<file path="src/rtl/btn_script_pkg.sv">
// Shared types for the button script player: FSM states, the default command
// record and the index-width helper.
package btn_script_pkg;

  typedef enum logic [2:0] {
    ST_IDLE,
    ST_WAIT_VS,
    ST_GAP,
    ST_PRESS,
    ST_RELEASE
  } state_t;

  // Index width that stays legal for one- and two-button builds.
  function automatic int btn_idx_w(input int n);
    return (n < 2) ? 1 : $clog2(n);
  endfunction

  localparam int DEF_NUM_BTNS = 5;
  localparam int DEF_TIME_W   = 16;
  localparam int DEF_TIMES_W  = 8;
  localparam int DEF_BTN_W    = btn_idx_w(DEF_NUM_BTNS);

  typedef struct packed {
    logic [DEF_BTN_W-1:0]   btn;
    logic [DEF_TIME_W-1:0]  pre_wait;
    logic [DEF_TIME_W-1:0]  up_time;
    logic [DEF_TIME_W-1:0]  down_time;
    logic [DEF_TIMES_W-1:0] times;
`ifdef BTN_SCRIPT_VSYNC_EN
    logic                   sync;
`endif
  } btn_cmd_t;

endpackage

</file>
<file path="src/rtl/btn_script_player_if.sv">
// Command push port of the button script player (valid/ready plus fields).
// BTN_SCRIPT_VSYNC_EN adds the i_cmd_sync field.
interface btn_script_player_if
  import btn_script_pkg::*;
#(
  parameter int NUM_BTNS = 5,
  parameter int TIME_W   = 16,
  parameter int TIMES_W  = 8
) ();

  localparam int BTN_W = btn_idx_w(NUM_BTNS);

  logic               i_cmd_valid;
  logic               o_cmd_ready;
  logic [BTN_W-1:0]   i_cmd_btn;
  logic [TIME_W-1:0]  i_cmd_pre_wait;
  logic [TIME_W-1:0]  i_cmd_up_time;
  logic [TIME_W-1:0]  i_cmd_down_time;
  logic [TIMES_W-1:0] i_cmd_times;
`ifdef BTN_SCRIPT_VSYNC_EN
  logic               i_cmd_sync;
`endif

  modport master (
    output i_cmd_valid, i_cmd_btn, i_cmd_pre_wait, i_cmd_up_time,
           i_cmd_down_time, i_cmd_times,
`ifdef BTN_SCRIPT_VSYNC_EN
    output i_cmd_sync,
`endif
    input  o_cmd_ready
  );

  modport slave (
    input  i_cmd_valid, i_cmd_btn, i_cmd_pre_wait, i_cmd_up_time,
           i_cmd_down_time, i_cmd_times,
`ifdef BTN_SCRIPT_VSYNC_EN
    input  i_cmd_sync,
`endif
    output o_cmd_ready
  );

endinterface

</file>
<file path="src/rtl/btn_script_player_cmd_fifo.sv">
// Synchronous command FIFO with occupancy output; entry type is a parameter.
// Full pushes and empty pops are dropped.
module cmd_fifo
  import btn_script_pkg::*;
#(
  parameter type T     = btn_cmd_t,
  parameter int  DEPTH = 8
) (
  input  logic                     clk,
  input  logic                     rst,
  input  logic                     push,
  input  T                         din,
  input  logic                     pop,
  output T                         dout,
  output logic                     full,
  output logic                     empty,
  output logic [$clog2(DEPTH):0]   level
);

  localparam int PTR_W = $clog2(DEPTH);
  localparam int LVL_W = PTR_W + 1;

  T                 mem [DEPTH];
  logic [PTR_W-1:0] wr_ptr;
  logic [PTR_W-1:0] rd_ptr;
  logic             push_ok;
  logic             pop_ok;

  assign full    = (level == LVL_W'(DEPTH));
  assign empty   = (level == '0);
  assign push_ok = push && !full;
  assign pop_ok  = pop && !empty;
  assign dout    = mem[rd_ptr];

  // NOTE: the storage array has no reset; only pointers and level define validity.
  always_ff @(posedge clk) begin
    if (push_ok) mem[wr_ptr] <= din;
  end

  always_ff @(posedge clk or negedge rst) begin
    if (!rst) begin
      wr_ptr <= '0;
      rd_ptr <= '0;
      level  <= '0;
    end else begin
      if (push_ok) wr_ptr <= wr_ptr + PTR_W'(1);
      if (pop_ok)  rd_ptr <= rd_ptr + PTR_W'(1);
      unique case ({push_ok, pop_ok})
        2'b10:   level <= level + LVL_W'(1);
        2'b01:   level <= level - LVL_W'(1);
        default: level <= level;
      endcase
    end
  end

endmodule

</file>
<file path="src/rtl/btn_script_player.sv">
// Scripted button-press sequencer: queued commands replayed as one-hot levels.
// BTN_SCRIPT_VSYNC_EN adds i_vsync and a per-command wait for its falling edge.
module btn_script_player
  import btn_script_pkg::*;
#(
  parameter int NUM_BTNS = 5,
  parameter int DEPTH    = 8,
  parameter int TIME_W   = 16,
  parameter int TIMES_W  = 8
) (
  input  logic                   clk,
  input  logic                   rst,
  btn_script_player_if.slave     cmd,
`ifdef BTN_SCRIPT_VSYNC_EN
  input  logic                   i_vsync,
`endif
  output logic [NUM_BTNS-1:0]    o_btns,
  output logic                   o_busy,
  output logic                   o_done,
  output logic [$clog2(DEPTH):0] o_level,
  output logic                   o_err
);

  localparam int                 BTN_W     = btn_idx_w(NUM_BTNS);
  localparam logic [BTN_W:0]     BTN_LIMIT = (BTN_W + 1)'(NUM_BTNS);
  localparam logic [TIME_W-1:0]  TIME_ONE  = TIME_W'(1);
  localparam logic [TIMES_W-1:0] TIMES_ONE = TIMES_W'(1);

  typedef struct packed {
    logic [BTN_W-1:0]   btn;
    logic [TIME_W-1:0]  pre_wait;
    logic [TIME_W-1:0]  up_time;
    logic [TIME_W-1:0]  down_time;
    logic [TIMES_W-1:0] times;
`ifdef BTN_SCRIPT_VSYNC_EN
    logic               sync;
`endif
  } cmd_t;

  function automatic logic [NUM_BTNS-1:0] btn_mask(input logic [BTN_W-1:0] b);
    btn_mask = '0;
    if ({1'b0, b} < BTN_LIMIT) btn_mask[b] = 1'b1;
  endfunction

  // A zero press length still produces a one-cycle press.
  function automatic logic [TIME_W-1:0] press_cnt(input logic [TIME_W-1:0] up);
    return (up == '0) ? '0 : up - TIME_ONE;
  endfunction

  state_t             state;
  cmd_t               in_cmd, head, wcmd, src;
  logic [TIME_W-1:0]  cnt;
  logic [TIMES_W-1:0] rep;
  logic               fifo_full, fifo_empty, pop, start_sync;
  state_t             launch_state;
  logic [TIME_W-1:0]  launch_cnt;
  logic [NUM_BTNS-1:0] launch_btns;

  always_comb begin
    in_cmd.btn       = cmd.i_cmd_btn;
    in_cmd.pre_wait  = cmd.i_cmd_pre_wait;
    in_cmd.up_time   = cmd.i_cmd_up_time;
    in_cmd.down_time = cmd.i_cmd_down_time;
    in_cmd.times     = cmd.i_cmd_times;
`ifdef BTN_SCRIPT_VSYNC_EN
    in_cmd.sync      = cmd.i_cmd_sync;
`endif
  end

  assign pop             = (state == ST_IDLE) && !fifo_empty;
  assign cmd.o_cmd_ready = !fifo_full;
  assign o_busy          = (state != ST_IDLE) || (o_level != '0);

  cmd_fifo #(.T(cmd_t), .DEPTH(DEPTH)) u_fifo (
    .clk   (clk),
    .rst   (rst),
    .push  (cmd.i_cmd_valid),
    .din   (in_cmd),
    .pop   (pop),
    .dout  (head),
    .full  (fifo_full),
    .empty (fifo_empty),
    .level (o_level)
  );

`ifdef BTN_SCRIPT_VSYNC_EN
  logic vs_meta, vs_sync, vs_prev, vs_fall;

  always_ff @(posedge clk or negedge rst) begin
    if (!rst) begin
      vs_meta <= 1'b1;
      vs_sync <= 1'b1;
      vs_prev <= 1'b1;
    end else begin
      vs_meta <= i_vsync;
      vs_sync <= vs_meta;
      vs_prev <= vs_sync;
    end
  end

  assign vs_fall    = vs_prev && !vs_sync;
  assign start_sync = head.sync;
`else
  assign start_sync = 1'b0;
`endif

  // Where a freshly started command goes once any vsync wait is over.
  // NOTE: every output of a combinational block gets a default first so no latch is inferred.
  always_comb begin
    src          = (state == ST_IDLE) ? head : wcmd;
    launch_state = ST_IDLE;
    launch_cnt   = '0;
    launch_btns  = '0;
    if (src.pre_wait != '0) begin
      launch_state = ST_GAP;
      launch_cnt   = src.pre_wait - TIME_ONE;
    end else if (src.times != '0) begin
      launch_state = ST_PRESS;
      launch_cnt   = press_cnt(src.up_time);
      launch_btns  = btn_mask(src.btn);
    end
  end

  // NOTE: registered state uses non-blocking assignments so every flop samples pre-edge values.
  always_ff @(posedge clk or negedge rst) begin
    if (!rst) begin
      state  <= ST_IDLE;
      cnt    <= '0;
      rep    <= '0;
      wcmd   <= '0;
      o_btns <= '0;
      o_done <= 1'b0;
      o_err  <= 1'b0;
    end else begin
      o_done <= 1'b0;
      unique case (state)
        ST_IDLE: begin
          if (!fifo_empty) begin
            wcmd <= head;
            rep  <= head.times;
            if ({1'b0, head.btn} >= BTN_LIMIT) o_err <= 1'b1;
            if (start_sync) begin
              state <= ST_WAIT_VS;
            end else begin
              state  <= launch_state;
              cnt    <= launch_cnt;
              o_btns <= launch_btns;
              o_done <= (launch_state == ST_IDLE);
            end
          end
        end
`ifdef BTN_SCRIPT_VSYNC_EN
        ST_WAIT_VS: begin
          if (vs_fall) begin
            state  <= launch_state;
            cnt    <= launch_cnt;
            o_btns <= launch_btns;
            o_done <= (launch_state == ST_IDLE);
          end
        end
`endif
        ST_GAP: begin
          if (cnt != '0) begin
            cnt <= cnt - TIME_ONE;
          end else if (rep != '0) begin
            state  <= ST_PRESS;
            cnt    <= press_cnt(wcmd.up_time);
            o_btns <= btn_mask(wcmd.btn);
          end else begin
            state  <= ST_IDLE;
            o_done <= 1'b1;
          end
        end
        ST_PRESS, ST_RELEASE: begin
          if (cnt != '0) begin
            cnt <= cnt - TIME_ONE;
          end else if (state == ST_PRESS && wcmd.down_time != '0) begin
            state  <= ST_RELEASE;
            cnt    <= wcmd.down_time - TIME_ONE;
            o_btns <= '0;
          end else begin
            // Repeat check: rep counts the pairs still owed, including this one.
            rep <= rep - TIMES_ONE;
            if (rep != TIMES_ONE) begin
              state  <= ST_PRESS;
              cnt    <= press_cnt(wcmd.up_time);
              o_btns <= btn_mask(wcmd.btn);
            end else begin
              state  <= ST_IDLE;
              o_btns <= '0;
              o_done <= 1'b1;
            end
          end
        end
        default: begin
          state  <= ST_IDLE;
          o_btns <= '0;
        end
      endcase
    end
  end

endmodule

</file>
<file path="src/flat_wrapper.sv">
// flat-port wrapper written by rule: the top's interface ports become plain ports
module btn_script_player_flat import btn_script_pkg::*;
#(
  parameter int NUM_BTNS = 5,
  parameter int DEPTH    = 8,
  parameter int TIME_W   = 16,
  parameter int TIMES_W  = 8
)
  (clk, rst, o_btns, o_busy, o_done, o_level, o_err, cmd_i_cmd_valid, cmd_i_cmd_btn, cmd_i_cmd_pre_wait, cmd_i_cmd_up_time, cmd_i_cmd_down_time, cmd_i_cmd_times, cmd_o_cmd_ready);
  btn_script_player_if #(.NUM_BTNS(NUM_BTNS), .TIME_W(TIME_W), .TIMES_W(TIMES_W)) cmd_i ();
  input  logic clk;
  input  logic rst;
  output logic [NUM_BTNS-1:0] o_btns;
  output logic o_busy;
  output logic o_done;
  output logic [$clog2(DEPTH):0] o_level;
  output logic o_err;
  input wire logic [$bits(cmd_i.i_cmd_valid)-1:0] cmd_i_cmd_valid;
  input wire logic [$bits(cmd_i.i_cmd_btn)-1:0] cmd_i_cmd_btn;
  input wire logic [$bits(cmd_i.i_cmd_pre_wait)-1:0] cmd_i_cmd_pre_wait;
  input wire logic [$bits(cmd_i.i_cmd_up_time)-1:0] cmd_i_cmd_up_time;
  input wire logic [$bits(cmd_i.i_cmd_down_time)-1:0] cmd_i_cmd_down_time;
  input wire logic [$bits(cmd_i.i_cmd_times)-1:0] cmd_i_cmd_times;
  output wire logic [$bits(cmd_i.o_cmd_ready)-1:0] cmd_o_cmd_ready;
  assign cmd_i.i_cmd_valid = cmd_i_cmd_valid;
  assign cmd_i.i_cmd_btn = cmd_i_cmd_btn;
  assign cmd_i.i_cmd_pre_wait = cmd_i_cmd_pre_wait;
  assign cmd_i.i_cmd_up_time = cmd_i_cmd_up_time;
  assign cmd_i.i_cmd_down_time = cmd_i_cmd_down_time;
  assign cmd_i.i_cmd_times = cmd_i_cmd_times;
  assign cmd_o_cmd_ready = cmd_i.o_cmd_ready;
  btn_script_player #(.NUM_BTNS(NUM_BTNS), .DEPTH(DEPTH), .TIME_W(TIME_W), .TIMES_W(TIMES_W)) u_core (.clk(clk), .rst(rst), .cmd(cmd_i), .o_btns(o_btns), .o_busy(o_busy), .o_done(o_done), .o_level(o_level), .o_err(o_err));
endmodule
</file>
<file path="config.mk">
export PLATFORM = ihp-sg13g2
export DESIGN_NAME = btn_script_player_flat
export DESIGN_NICKNAME = d
export VERILOG_FILES = /design/src/rtl/btn_script_pkg.sv /design/src/rtl/btn_script_player_if.sv /design/src/rtl/btn_script_player_cmd_fifo.sv /design/src/rtl/btn_script_player.sv /design/src/flat_wrapper.sv
export SDC_FILE = /design/constraint.sdc
export NUM_CORES = 1
export LEC_CHECK = 0
export BUFFER_PORTS_ARGS = -buffer_cell sg13g2_buf_2
export CAP_MARGIN = 20
export CELL_PAD_IN_SITES_DETAIL_PLACEMENT = 1
export CELL_PAD_IN_SITES_GLOBAL_PLACEMENT = 1
export CORE_MARGIN = 24
export CORE_UTILIZATION = 53
export CTS_CLUSTER_DIAMETER = 40
export CTS_CLUSTER_SIZE = 7
export DETAILED_ROUTE_END_ITERATION = 16
export GPL_ROUTABILITY_DRIVEN = 0
export PLACE_DENSITY = 0.89
export SLEW_MARGIN = 10
export SYNTH_ARGS = -nofsm -noshare
export SYNTH_HDL_FRONTEND = slang
export SYNTH_SLANG_ARGS = --single-unit
</file>
<file path="constraint.sdc">
create_clock -name clk -period 2.9 [get_ports clk]
set_input_delay 0.435 -clock clk [delete_from_list [all_inputs] [get_ports clk]]
set_output_delay 0.435 -clock clk [all_outputs]
set_load 0.01 [all_outputs]
</file>
==> Yosys cells after proc, flatten, opt, wreduce, memory -nomap -nowiden <==
Memory sizes are Yosys's and may differ from the RTL's.
Cells that the tools add are included.
{ "word_totals": {"reg_bits": 103, "ramBits": 472, "elab_cells": 128, "n_memories": 1} }
{ "op_classes": {"addsub": 10, "order_cmp": 7, "eq_ne": 14, "muxes": 50, "bitwise_logic": 1, "reduce_logical": 31} }
{ "mem_list": {"columns": ["memory", "words", "width", "read_ports", "rd_ports_with_merged_regs", "wr", "line_no", "text"], "rows": [
  ["u_core.u_fifo.mem", 8, 59, 1, 0, 1, "btn_script_player_cmd_fifo.sv:23", "T mem [DEPTH];"]
]} }
{ "op_table": {"columns": ["operator", "n"], "rows": [
  ["16-bit 2-to-1 mux", 10],
  ["16-bit by 1-bit subtractor with 16-bit output, second input constant", 5],
  ["59-bit 2-to-1 mux", 1],
  ["5-bit 2-to-1 mux", 10],
  ["16-bit one-hot mux with 3 select lines", 1],
  ["16-bit nonzero test", 3],
  ["16-bit logical NOT", 2],
  ["8-bit 2-to-1 mux", 3],
  ["8-bit one-hot mux with 2 select lines", 1],
  ["8-bit nonzero test", 2],
  ["3-bit 2-to-1 mux", 5],
  ["5-bit one-hot mux with 3 select lines", 1],
  ["4-bit AND reduction", 3],
  ["1-bit 2-to-1 mux", 10],
  ["3-bit one-hot mux with 3 select lines", 1],
  ["3-bit by 4-bit < comparator with 1-bit output, second input constant", 2],
  ["2-bit != test, second input constant", 4],
  ["8-bit by 1-bit != test with 1-bit output, second input constant", 1],
  ["4-bit one-hot mux with 2 select lines", 1],
  ["8-bit by 1-bit subtractor with 8-bit output, second input constant", 1],
  ["3-bit by 1-bit adder with 3-bit output, second input constant", 2],
  ["1-bit demux with 3-bit select", 2],
  ["3-bit by 2-bit == test with 1-bit output, second input constant", 2],
  ["3-bit by 1-bit >= comparator with 1-bit output, second input constant", 2],
  ["25 further kinds", 38]
]} }

==> Depth between registers and ports, before layout <==
Gate-level depths: netlist (run 1).
{ "depth": {"ltp_word": 11, "depth_mapped": 16, "mapped_depth_nobuf": 9} }

==> Cells and area by module <==
From an unflattened synthesis (run 1), not the netlist that was laid out.
{ "hier_totals": {"cells_unflattened": 2196, "hier_area_um2": 53291.6} }
{ "by_module_without_submodules": {"columns": ["module", "n_inst", "cells_per_inst", "area_per_inst_um2", "seq_area_each_um2"], "rows": [
  ["cmd_fifo", 1, 1352, 40651.6, 23612.6],
  ["btn_script_player", 1, 844, 12640.0, 4556.0]
]} }

==> Least setup slack after synthesis (run 1) <==
No wires, ideal clock.
{ "synth_timing": {"path_type": "reg2reg", "startpoint": "reg u_core.u_fifo.rd_ptr[0]", "endpoint": "reg u_core.cnt[10]", "setup_ps": 126, "arrival_ps": 1908, "slack_ps": 866, "stages_incl_launch_ff": 16, "synth_period_minus_slack_ps": 2034, "cell_sequence": "dfrbpq_1 > buf_16 > buf_16 > buf_16 > mux2_1 > mux4_1 > a21oi_2 > nand4_1 > buf_4 > nand2b_1 > buf_4 > nor4_2 > nor3_2 > buf_8 > a221oi_1 > o21ai_1"} }
{ "synth_between": {"elab_chain_len": 8, "elab_cells_between_ends": 12, "classes_between": "add/sub (2); mux (6); reduce/logical (3); memory (1)"} }
{ "synth_rtl": {"columns": ["element", "line_no", "text"], "rows": [
  ["start: declaration", "btn_script_player_cmd_fifo.sv:25", "logic [PTR_W-1:0] rd_ptr;"],
  ["start signal: assignment", "btn_script_player_cmd_fifo.sv:47", "if (pop_ok) rd_ptr <= rd_ptr + PTR_W'(1);"],
  ["memory read 8 x 59 bit *", null, null],
  ["59-bit 2-to-1 mux *", "btn_script_player.sv:110", "src = (state == ST_IDLE) ? head : wcmd;"],
  ["16-bit by 1-bit subtractor with 16-bit output or 16-bit logical NOT (tied branches)", "btn_script_player.sv:47", "return (up == '0) ? '0 : up - TIME_ONE;"],
  ["16-bit 2-to-1 mux", "btn_script_player.sv:47", null],
  ["16-bit 2-to-1 mux", "btn_script_player.sv:117", "end else if (src.times != '0) begin"],
  ["16-bit 2-to-1 mux *", "btn_script_player.sv:114", "if (src.pre_wait != '0) begin"],
  ["16-bit 2-to-1 mux *", "btn_script_player.sv:138", "if (!fifo_empty) begin"],
  ["16-bit one-hot mux with 3 select lines *", "btn_script_player.sv:136", "unique case (state)"],
  ["end signal: assignment", "btn_script_player.sv:146", "cnt <= launch_cnt;"],
  ["end signal: assignment", "btn_script_player.sv:164", "cnt <= cnt - TIME_ONE;"],
  ["end signal: assignment", "btn_script_player.sv:167", "cnt <= press_cnt(wcmd.up_time);"],
  ["end: declaration", "btn_script_player.sv:52", "logic [TIME_W-1:0] cnt;"]
]} }
Every way passes the cells marked *; elsewhere a longest branch is shown, timed or not. The select of a mux whose other input is x is not followed.
A chain may end at the register's enable or synchronous reset.

==> Worst setup path in the final report (run 1) <==
Ends and elaborated chain as after synthesis.

==> impl_metrics.csv, run 1 <==
group,metric,value,unit
timing,drv_fanout,1,
grt,antenna_found_initial,0,
timing,fin_skew,0.0216,ns
clocking,cts_setup_buffers,0,
timing,slew_headroom,0.620,
placement,dp_hpwl,79000,microns
worst_setup_path,reg2reg_depth,11,
die,die_w,361,microns
timing,slew_viol_final,0,
layout,mostFrequentLayoutCells,"670 x mux2_1, 575 x dfrbpq_1, 472 x tiehi",
power,power_density,643,nW/um^2
die,ios,75,
layout,syn_to_final_growth,19.4,%
synth,muxShareOfSynthArea,0.298,
synth,yosys.area_share.simple,0.0607,
layout,layout.cells.most_common,"mux2_1",
worst_setup_path,r2r-start,"u_core.u_fifo.rd_ptr[0]",
run,max_cap_violations,0,
timing,worst_pin_slew,0.954,ns
route,final_antenna_net_count,0,
route,via_per_inst,6.94,
clocking,htree_levels,4,
layout,drive_gt1_frac,0.107,
layout,final_net_count,2910,
route,wirelength,122000,microns
route,wire_per_inst,41.7,microns
die,core_area,97200,sq um
clocking,post_cts_resized,0,
grt,grt_pass1_wl,180000,microns
grt,grt_max_degree,17,
clocking,insertion_delay,0.36,ns
die,taps,0,
synth,synth_comb_area_leader,"multiplexers",
worst_setup_path,crit_fanout,8,
clocking,clockRootBuffer,"buf_16",
synth,syn-instance-count,2222,
die,start_util,0.536,
route,dr.first_iter.drc_count,1518,
timing,min_period,2.73,ns
synth,ys.flop_type,"dfrbpq_1",
worst_setup_path,path_class,"reg2reg",
worst_hold_path,min_from,"u_core.u_fifo.level[0]",
timing,final-hold-violation-count,0,
worst_setup_path,startpoint_type,"flop",
clocking,clk_pin_slew,0.02,ns
clocking,cts_buffers,127,
die,dieArea,131000,sq um
clocking,cts_max_path_buffers,3,
die,die_h,361,microns
worst_hold_path,min_to,"u_core.u_fifo.level[0]",
synth,synth_compound_area_frac,0.0398,
layout,fill_cells,5325,
worst_setup_path,worstPathRequired,3.12,ns
timing,fmax,366,MHz
worst_setup_path,endpoint_kind,"flop",
clocking,cts_hold_buf,0,
route,drc,0,
grt,use_metal3,0.168,
grt,grtUsageTotal,0.119,
run_status,status,"finished with violations",
route,drt_first_pass_iters,5,
timing,period_share,0.942,
clocking,cts_tree,"done",
grt,grt_pass1_vias,21400,
worst_hold_path,hold_depth,1,
placement,placed_area,55500,sq um
grt,grt_util_metal2,0.319,
grt,metal4_usage,0.00608,
power,vdd_drop_max,6590,uV
timing,fin_tns_setup,0,ns
grt,overflow,0,
timing,rsz0062_at_grt,"no",
synth,synth_area,52100,sq um
timing,setup_viol,0,
placement,io_buffers,74,
synth,ys_warn_count,1,
synth,ys_types,36,
route,vias,20300,
power,p_leak,2390,nW
clocking,cts.sinks,575,
die,rows,82,
worst_setup_path,timing.rr.end,"u_core.cnt[10]",
synth,ys_seq_area_frac,0.541,
worst_setup_path,critical_path_arrival,2.95,ns
layout,antenna_cells,0,
grt,busiest_layer,"Metal2",
synth,avgSynthCellArea,23.4,sq um
worst_setup_path,regToRegSetupSlack,0.17,ns
run_status,failed_checks,"max-fanout violations",
worst_hold_path,hold_class,"reg2reg",
synth,ys_seq_elements,575,
synth,synth-xor-area-share,0.0106,
layout,fin_area,62200,sq um
## sequential cells by signal (all words and copies together) (netlist names)
signal and count:
u_core.o_btns 5, u_core.rep 8, u_core.u_fifo.wr_ptr 3, u_core.wcmd 59
u_core.o_err 1, u_core.cnt 16, u_core.u_fifo.level 4, u_core.u_fifo.mem 472
u_core.o_done 1, u_core.u_fifo.rd_ptr 3, u_core.state 3
## how the worst max path moves through the flow
| stage | from | end | cells after the start | slack (ns) |
|---|---|---|---|---|
| 6_report | u_core.u_fifo.rd_ptr[0] | u_core.cnt[10] | 11 | 0.17 |
| 5_1_grt | u_core.u_fifo.rd_ptr[0] | u_core.cnt[10] | 11 | 0.01 |
| 4_1_cts | u_core.u_fifo.rd_ptr[0] | u_core.cnt[10] | 11 | 0.20 |
| 3_5_place_dp | u_core.u_fifo.rd_ptr[0] | u_core.cnt[10] | 11 | 0.29 |
| 3_3_place_gp | u_core.u_fifo.rd_ptr[1] | u_core.o_btns[2] | 11 | 0.40 |
| 2_1_floorplan | u_core.u_fifo.rd_ptr[0] | u_core.cnt[10] | 15 | 0.87 |
## routing by layer
layer / vias to the layer above / wire, microns
Metal3: 752 / 47600
Metal5: - / 77
Metal1: 9369 / -
Metal4: 8 / 5810
Metal2: 10200 / 68300
## report_power, final
part | switching (W) | internal [W]
Sequential | 0.00190 | 0.0162
Clock | 0.00308 | 0.00704
Combinational | 0.00557 | 0.00621
## kinds of logic (layout without fill, tap and decap cells)
group           after synthesis  after routing
compound gates              211            211
xor+xnor                     38             38
buf+inv                     298            527
flops                       575            575
mux                         758            758
other cells                   1            472
simple gates                341            341
## area by class of cell
type	count	area (sq um)	area share
clock buffer	146	6320	0.102
sequential	575	28200	0.453
timing repair buffer	292	2390	0.0385
multi-input combinational	1348	21300	0.342
inverter	32	174	0.00280
clock inverter	57	406	0.00654
tie	472	3430	0.0551
## critical path: stages, from the launching register on
cell and delay (ns):
dfrbpq_1 0.32, buf_2 0.22, buf_2 0.18, mux2_1 0.21, mux4_1 0.26, a21oi_1 0.17
nand4_1 0.28, nand2b_1 0.25, nor4_2 0.27, nor3_2 0.16, a221oi_1 0.19, o21ai_1 0.09
## metrics by stage
| step | setup WS, ns | power [W] | std cells | hold WS (ns) | util |
|---|---|---|---|---|---|
| 6_report | 0.168 | 0.0400 | 2922 | 0.286 | 0.640 |
| 5_1_grt | 0.0105 | 0.0413 | 2922 | 0.238 | 0.640 |
| 4_1_cts | 0.198 | 0.0398 | 2922 | 0.261 | 0.640 |
| 3_5_place_dp | 0.292 | 0.0290 | 2719 | 0.277 | 0.571 |
| 3_3_place_gp | 0.404 | 0.0284 | 2719 | 0.277 | 0.571 |
| 2_1_floorplan | 0.866 | 0.0263 | 2693 | 0.271 | - |
## synth_stat cells (all sizes together), types with 15 or more instances
master	number	area, sq um
a22oi	25	271
nor3	42	432
and2	15	136
mux2	670	12200
nor2b	48	435
xnor2	21	305
inv	32	174
buf	266	2430
mux4	88	3350
nand2	66	479
dfrbpq	575	28200
a21oi	68	639
nor2	52	381
nand3	21	191
xor2	17	247
nand2b	31	281
nor4	26	337
o21ai	99	898
(Power assumes the default switching activity.)
==> run 2, diff against run 1 <==
--- a/config.mk
+++ b/config.mk
@@ -6,7 +6,7 @@
 export NUM_CORES = 1
 export LEC_CHECK = 0
 export BUFFER_PORTS_ARGS = -buffer_cell sg13g2_buf_2
-export CAP_MARGIN = 20
+export CAP_MARGIN = 40
 export CELL_PAD_IN_SITES_DETAIL_PLACEMENT = 1
 export CELL_PAD_IN_SITES_GLOBAL_PLACEMENT = 1
 export CORE_MARGIN = 24
@@ -15,6 +15,7 @@
 export CTS_CLUSTER_SIZE = 7
 export DETAILED_ROUTE_END_ITERATION = 16
 export GPL_ROUTABILITY_DRIVEN = 0
+export GPL_TIMING_DRIVEN = 0
 export PLACE_DENSITY = 0.89
 export SLEW_MARGIN = 10
 export SYNTH_ARGS = -nofsm -noshare
==> run 2 against run 1 <==
- total power grew 5.5%
- sequential power about the same
- the run still ends with max-fanout violations unresolved
- hold slack better by 0.00068 ns
- die area unchanged
- non-clock buffer count grew 135
- largest cell class unchanged
- utilization rose by 1.8 points
- routed wire length is 20% higher
==> impl_metrics.csv, run 2 (same netlist as run 1, synthesis figures left out) <==
group,metric,value,unit
grt,grt_pass1_vias,22600,
layout,regMostFlops,"u_core.u_fifo.mem",
route,dr.first_iter.drc_count,1997,
placement,placedCellCount,2838,
placement,dp_hpwl,89100,microns
route,drt_first_pass_iters,5,
grt,antenna_found_initial,2,
placement,pre_cts_slack,-1.64,ns
run_status,failed_checks,"max-fanout violations",
worst_setup_path,critical_path_arrival,3.03,ns
route,vias,22100,
power,vdd_drop_max,9860,uV
worst_setup_path,endpoint_kind,"flop",
die,die_h,361,microns
layout,final_cells,3064,
run,max_cap_violations,0,
route,wl_metal3,56100,microns
clocking,cts_hold_buf,0,
timing,worst_pin_slew,0.663,ns
layout,antenna_cells,0,
route,drt-metal2-wl,76500,microns
layout,layout.cells.most_common,"mux2_1",
route,via_per_inst,7.23,
timing,fin_skew,0.0143,ns
die,core_area,97200,sq um
timing,period_share,0.967,
route,metal4_length,13300,microns
run_status,status,"finished with violations",
route,final_antenna_net_count,0,
timing,fmax,357,MHz
timing,holdWs,0.287,ns
clocking,insertion_delay,0.36,ns
grt,grtUsageTotal,0.141,
layout,reg.largest.list,"u_core.u_fifo.mem (472), u_core.wcmd (59), u_core.cnt (16)",
worst_setup_path,path_class,"reg2reg",
die,start_util,0.536,
timing,drv_fanout,1,
worst_setup_path,startpoint_type,"flop",
die,ios,75,
clocking,htree_levels,4,
layout,final_net_count,3044,
power,p_leak,2290,nW
timing,min_period,2.80,ns
layout,largest_register_ff_count,472,
route,wirelength,146000,microns
power,power,0.0422,W
die,die_w,361,microns
grt,overflow,0,
die,dieArea,131000,sq um
worst_setup_path,worstPathRequired,3.12,ns
timing,setup_ws,0.0959,ns
timing,final-hold-violation-count,0,
die,rows,82,
clocking,cts_tree,"done",
layout,syn_to_final_growth,22.7,%
grt,grt_pass1_wl,205000,microns
route,wire_per_inst,47.6,microns
placement,io_buffers,14,
layout,mostFrequentLayoutCells,"665 x mux2_1, 575 x dfrbpq_1, 472 x tiehi",
grt,grt_max_degree,17,
worst_setup_path,crit_fanout,8,
timing,slew_viol_final,0,
clocking,cts.sinks,575,
worst_hold_path,hold_class,"reg2reg",
timing,setup_viol,0,
route,drc,0,
clocking,cts_buffers,126,
power,power_density,660,nW/um^2
clocking,cts_max_path_buffers,3,
timing,slew_headroom,0.736,
die,taps,0,
layout,drive_gt1_frac,0.114,
layout,fill_cells,5273,
clocking,clockRootBuffer,"buf_16",
clocking,clk_pin_slew,0.03,ns
[run 2: cell count changes in the layout (fill, tap and decap cells not counted), moves of 4 or more]
cell | before | now
inv_1 | 52 | 56
buf_8 | 16 | 39
mux2_2 | 0 | 5
buf_4 | 7 | 29
mux2_1 | 670 | 665
buf_1 | 178 | 300
a21oi_2 | 4 | 16
a21oi_1 | 64 | 52
buf_2 | 105 | 70
[run 2: metal layers]
metal   part of all wire  vias to the layer above  GRT usage
Metal4             0.091                       14     0.0215
Metal5           0.00047                        -          0
Metal3              0.38                     1231      0.192
Metal1                 -                     9644          -
Metal2              0.52                    11300      0.368
[run 2: path summary, 6_finish.rpt]
path	slack [ns]	startpoint	cells past startpoint	to
max	0.1	u_core.u_fifo.rd_ptr[0]	16	u_core.cnt[10]
min reg2reg	0.29	u_core.o_btns[4]	2	u_core.o_btns[4]
min in group asynchronous	0.51	rst	2	u_core.wcmd[45]
min	0.29	u_core.o_btns[4]	2	u_core.o_btns[4]
max reg2reg	0.1	u_core.u_fifo.rd_ptr[0]	16	u_core.cnt[10]
max in group asynchronous	1.49	rst	5	u_core.wcmd[46]
[run 2: critical path, cell delays in order (launching register included)]
cell and delay, ns:
dfrbpq_1 0.24, buf_16 0.12, buf_8 0.08, buf_4 0.16
buf_4 0.14, buf_2 0.18, mux2_1 0.22, mux4_1 0.28
a21o_1 0.16, nor4_2 0.18, and2_1 0.14, and2_1 0.09
buf_2 0.11, nor2_1 0.05, buf_1 0.14, a221oi_1 0.27
o21ai_1 0.10
[run 2: what timing repair did]
item | 4_1_cts | 5_1_grt
setup buffers | 4 | 12
setup endpoints to repair | 53 | 83
pin swaps | 1 | 7
gates resized for setup | 64 | 40
[run 2: report_power, final]
group	internal, W	switching (W)	total [W]
Clock	0.00703	0.00329	0.0103
Combinational	0.00697	0.00694	0.0139
Sequential	0.0162	0.00176	0.0179
[run 2: final cells by class]
type	count	area [sq um]	share of cell area
clock buffers	146	6300	0.0985
tie cells	472	3430	0.0536
clock inverters	64	461	0.00721
flip-flops and latches	575	28200	0.441
plain buffers	266	2470	0.0386
repair buffers	161	1520	0.0237
multi-input cells	1348	21400	0.335
inverters	32	174	0.00273
[run 2: through the flow]
step / utilization / TNS, ns / area, sq um
2_1_floorplan: - / 0 / 55500
3_3_place_gp: 0.572 / 0 / 55600
3_5_place_dp: 0.582 / -52.97 / 56600
4_1_cts: 0.655 / 0 / 63600
5_1_grt: 0.658 / -0.0338 / 63900
6_report: 0.658 / 0 / 63900
==> run 3, diff against run 2 <==
--- a/config.mk
+++ b/config.mk
@@ -17,6 +17,7 @@
 export GPL_ROUTABILITY_DRIVEN = 0
 export GPL_TIMING_DRIVEN = 0
 export PLACE_DENSITY = 0.89
+export SETUP_SLACK_MARGIN = 0.15
 export SLEW_MARGIN = 10
 export SYNTH_ARGS = -nofsm -noshare
 export SYNTH_HDL_FRONTEND = slang
==> run 3 against run 2 <==
- the flow still finishes with violations (max-fanout violations)
- clock power about the same
- hold slack worse by 0.0016 ns
- total power grew 1.5%
- global-route usage decreased by 0.13 points
- design area is 0.34% higher
- clock skew hardly changed
- flip-flop and latch count stayed put
==> impl_metrics.csv, run 3 (same netlist as run 1, synthesis figures left out) <==
group,metric,value,unit
worst_setup_path,reg2reg_depth,17,
timing,slew_viol_final,0,
worst_setup_path,endpoint_kind,"flop",
clocking,cts_tree,"done",
grt,overflow,0,
grt,grt_pass1_wl,203000,microns
timing,period_share,0.942,
route,final_antenna_net_count,0,
worst_setup_path,crit_fanout,8,
die,dieArea,131000,sq um
route,dr.first_iter.drc_count,2198,
power,swShare,0.292,
die,ios,75,
route,via_per_inst,7.41,
placement,placed_area,56600,sq um
worst_hold_path,hold_depth,2,
clocking,clk_pin_slew,0.03,ns
clocking,clockRootBuffer,"buf_16",
route,vias,22700,
worst_setup_path,critical_path_arrival,2.95,ns
layout,final_net_count,3048,
die,die_h,361,microns
route,drc,0,
worst_setup_path,startpoint_type,"flop",
run_status,status,"finished with violations",
clocking,cts_max_path_buffers,3,
placement,placedCellCount,2838,
placement,dp_hpwl,89100,microns
layout,fill_cells,5247,
timing,worst_pin_slew,0.642,ns
die,taps,0,
timing,min_period,2.73,ns
power,power_frac_clock,0.244,
worst_hold_path,hold_class,"reg2reg",
layout,final_cells,3068,
placement,io_buffers,14,
power,combPwrFrac,0.335,
layout,layout.cells.most_common,"mux2_1",
power,vdd_drop_max,23900,uV
die,start_util,0.536,
timing,setup_viol,0,
worst_setup_path,worstPathRequired,3.12,ns
layout,mostFrequentLayoutCells,"662 x mux2_1, 574 x dfrbpq_1, 472 x tiehi",
layout,regMostFlops,"u_core.u_fifo.mem",
route,drt_first_pass_iters,5,
power,internal_power,0.0303,W
route,wire_per_inst,50.5,microns
timing,drv_fanout,1,
power,p_seq_frac,0.421,
route,wirelength,155000,microns
grt,antenna_found_initial,0,
grt,grtUsageTotal,0.139,
route,drt-metal2-wl,80900,microns
timing,slew_headroom,0.744,
layout,largest_register_ff_count,472,
layout,syn_to_final_growth,23.1,%
power,power_density,668,nW/um^2
timing,holdWs,0.285,ns
grt,grt_max_degree,17,
power,p_leak,2290,nW
layout,reg.largest.list,"u_core.u_fifo.mem (472), u_core.wcmd (59), u_core.cnt (16)",
clocking,cts_buffers,126,
timing,final-hold-violation-count,0,
die,die_w,361,microns
clocking,cts_hold_buf,0,
run,max_cap_violations,0,
grt,grt_pass1_vias,22500,
clocking,cts.sinks,575,
layout,fin_area,64100,sq um
die,core_area,97200,sq um
worst_setup_path,path_class,"reg2reg",
timing,fin_skew,0.0146,ns
route,metal4_length,14800,microns
layout,drive_gt1_frac,0.119,
die,rows,82,
clocking,insertion_delay,0.36,ns
layout,antenna_cells,0,
run_status,failed_checks,"max-fanout violations",
power,switchingPower,0.0125,W
route,wl_metal3,58700,microns
clocking,htree_levels,4,
timing,fmax,366,MHz
run 3: routing by layer:
layer / vias up / global-route usage / part of all wire
Metal1: 9651 / - / -
Metal2: 11700 / 0.366 / 0.52
Metal3: 1364 / 0.190 / 0.38
Metal4: 28 / 0.0215 / 0.095
Metal5: - / 0 / 0.0031
run 3: path summary, 6_finish.rpt:
path	to	startpoint	slack [ns]
min reg2reg	u_core.o_btns[4]	u_core.o_btns[4]	0.29
max reg2reg	u_core.cnt[10]	u_core.u_fifo.rd_ptr[0]	0.17
min	u_core.o_btns[4]	u_core.o_btns[4]	0.29
min in group asynchronous	u_core.wcmd[47]	rst	0.49
max in group asynchronous	u_core.wcmd[46]	rst	1.48
max	u_core.cnt[10]	u_core.u_fifo.rd_ptr[0]	0.17
run 3: cell type report:
cell class              count  area (sq um)  share of cell area
clock buffers             146          6300              0.0982
multi-input cells        1348         21400               0.334
tie cells                 472          3430              0.0534
repair buffers            165          1680              0.0262
flip-flops and latches    575         28200               0.439
plain buffers             266          2500              0.0390
clock inverters            64           461             0.00719
inverters                  32           174             0.00272
run 3: critical path: stages, from the launching register on:
cell and delay, ns:
dfrbpq_2 0.21, buf_16 0.09, buf_16 0.07, buf_8 0.10, buf_16 0.09, buf_4 0.13
mux2_1 0.19, mux4_1 0.34, a21oi_2 0.15, nand4_1 0.17, buf_4 0.13, nand2b_1 0.09
buf_4 0.09, nor4_2 0.19, nor3_2 0.08, buf_8 0.09, a221oi_1 0.24, o21ai_1 0.12
run 3: what timing repair did:
| action | CTS | global route |
|---|---|---|
| cloned | 0 | 0 |
| resized for setup | 92 | 48 |
| endpoints found under the setup margin | 93 | 90 |
| pin swaps | 4 | 11 |
| hold endpoints to repair | 0 | 0 |
| setup buffers | 4 | 16 |
run 3: stage by stage:
step	total power, W	util	setup TNS [ns]	setup WS [ns]
finish	0.0428	0.660	0	0.168
global route	0.0439	0.660	-0.0327	-0.0236
CTS	0.0411	0.656	0	0.127
detailed placement	0.0302	0.582	-52.97	-1.64
global placement	0.0291	0.572	0	0.260
floorplan	0.0263	-	0	0.866
run 3: power groups by stage:
stage               clock network [W]  registers (W)  logic (W)
detailed placement                  0         0.0176     0.0125
finish                         0.0104         0.0180     0.0144
CTS                            0.0102         0.0177     0.0132
global placement                    0         0.0174     0.0117
global route                   0.0107         0.0182     0.0150
floorplan                           0         0.0171    0.00920
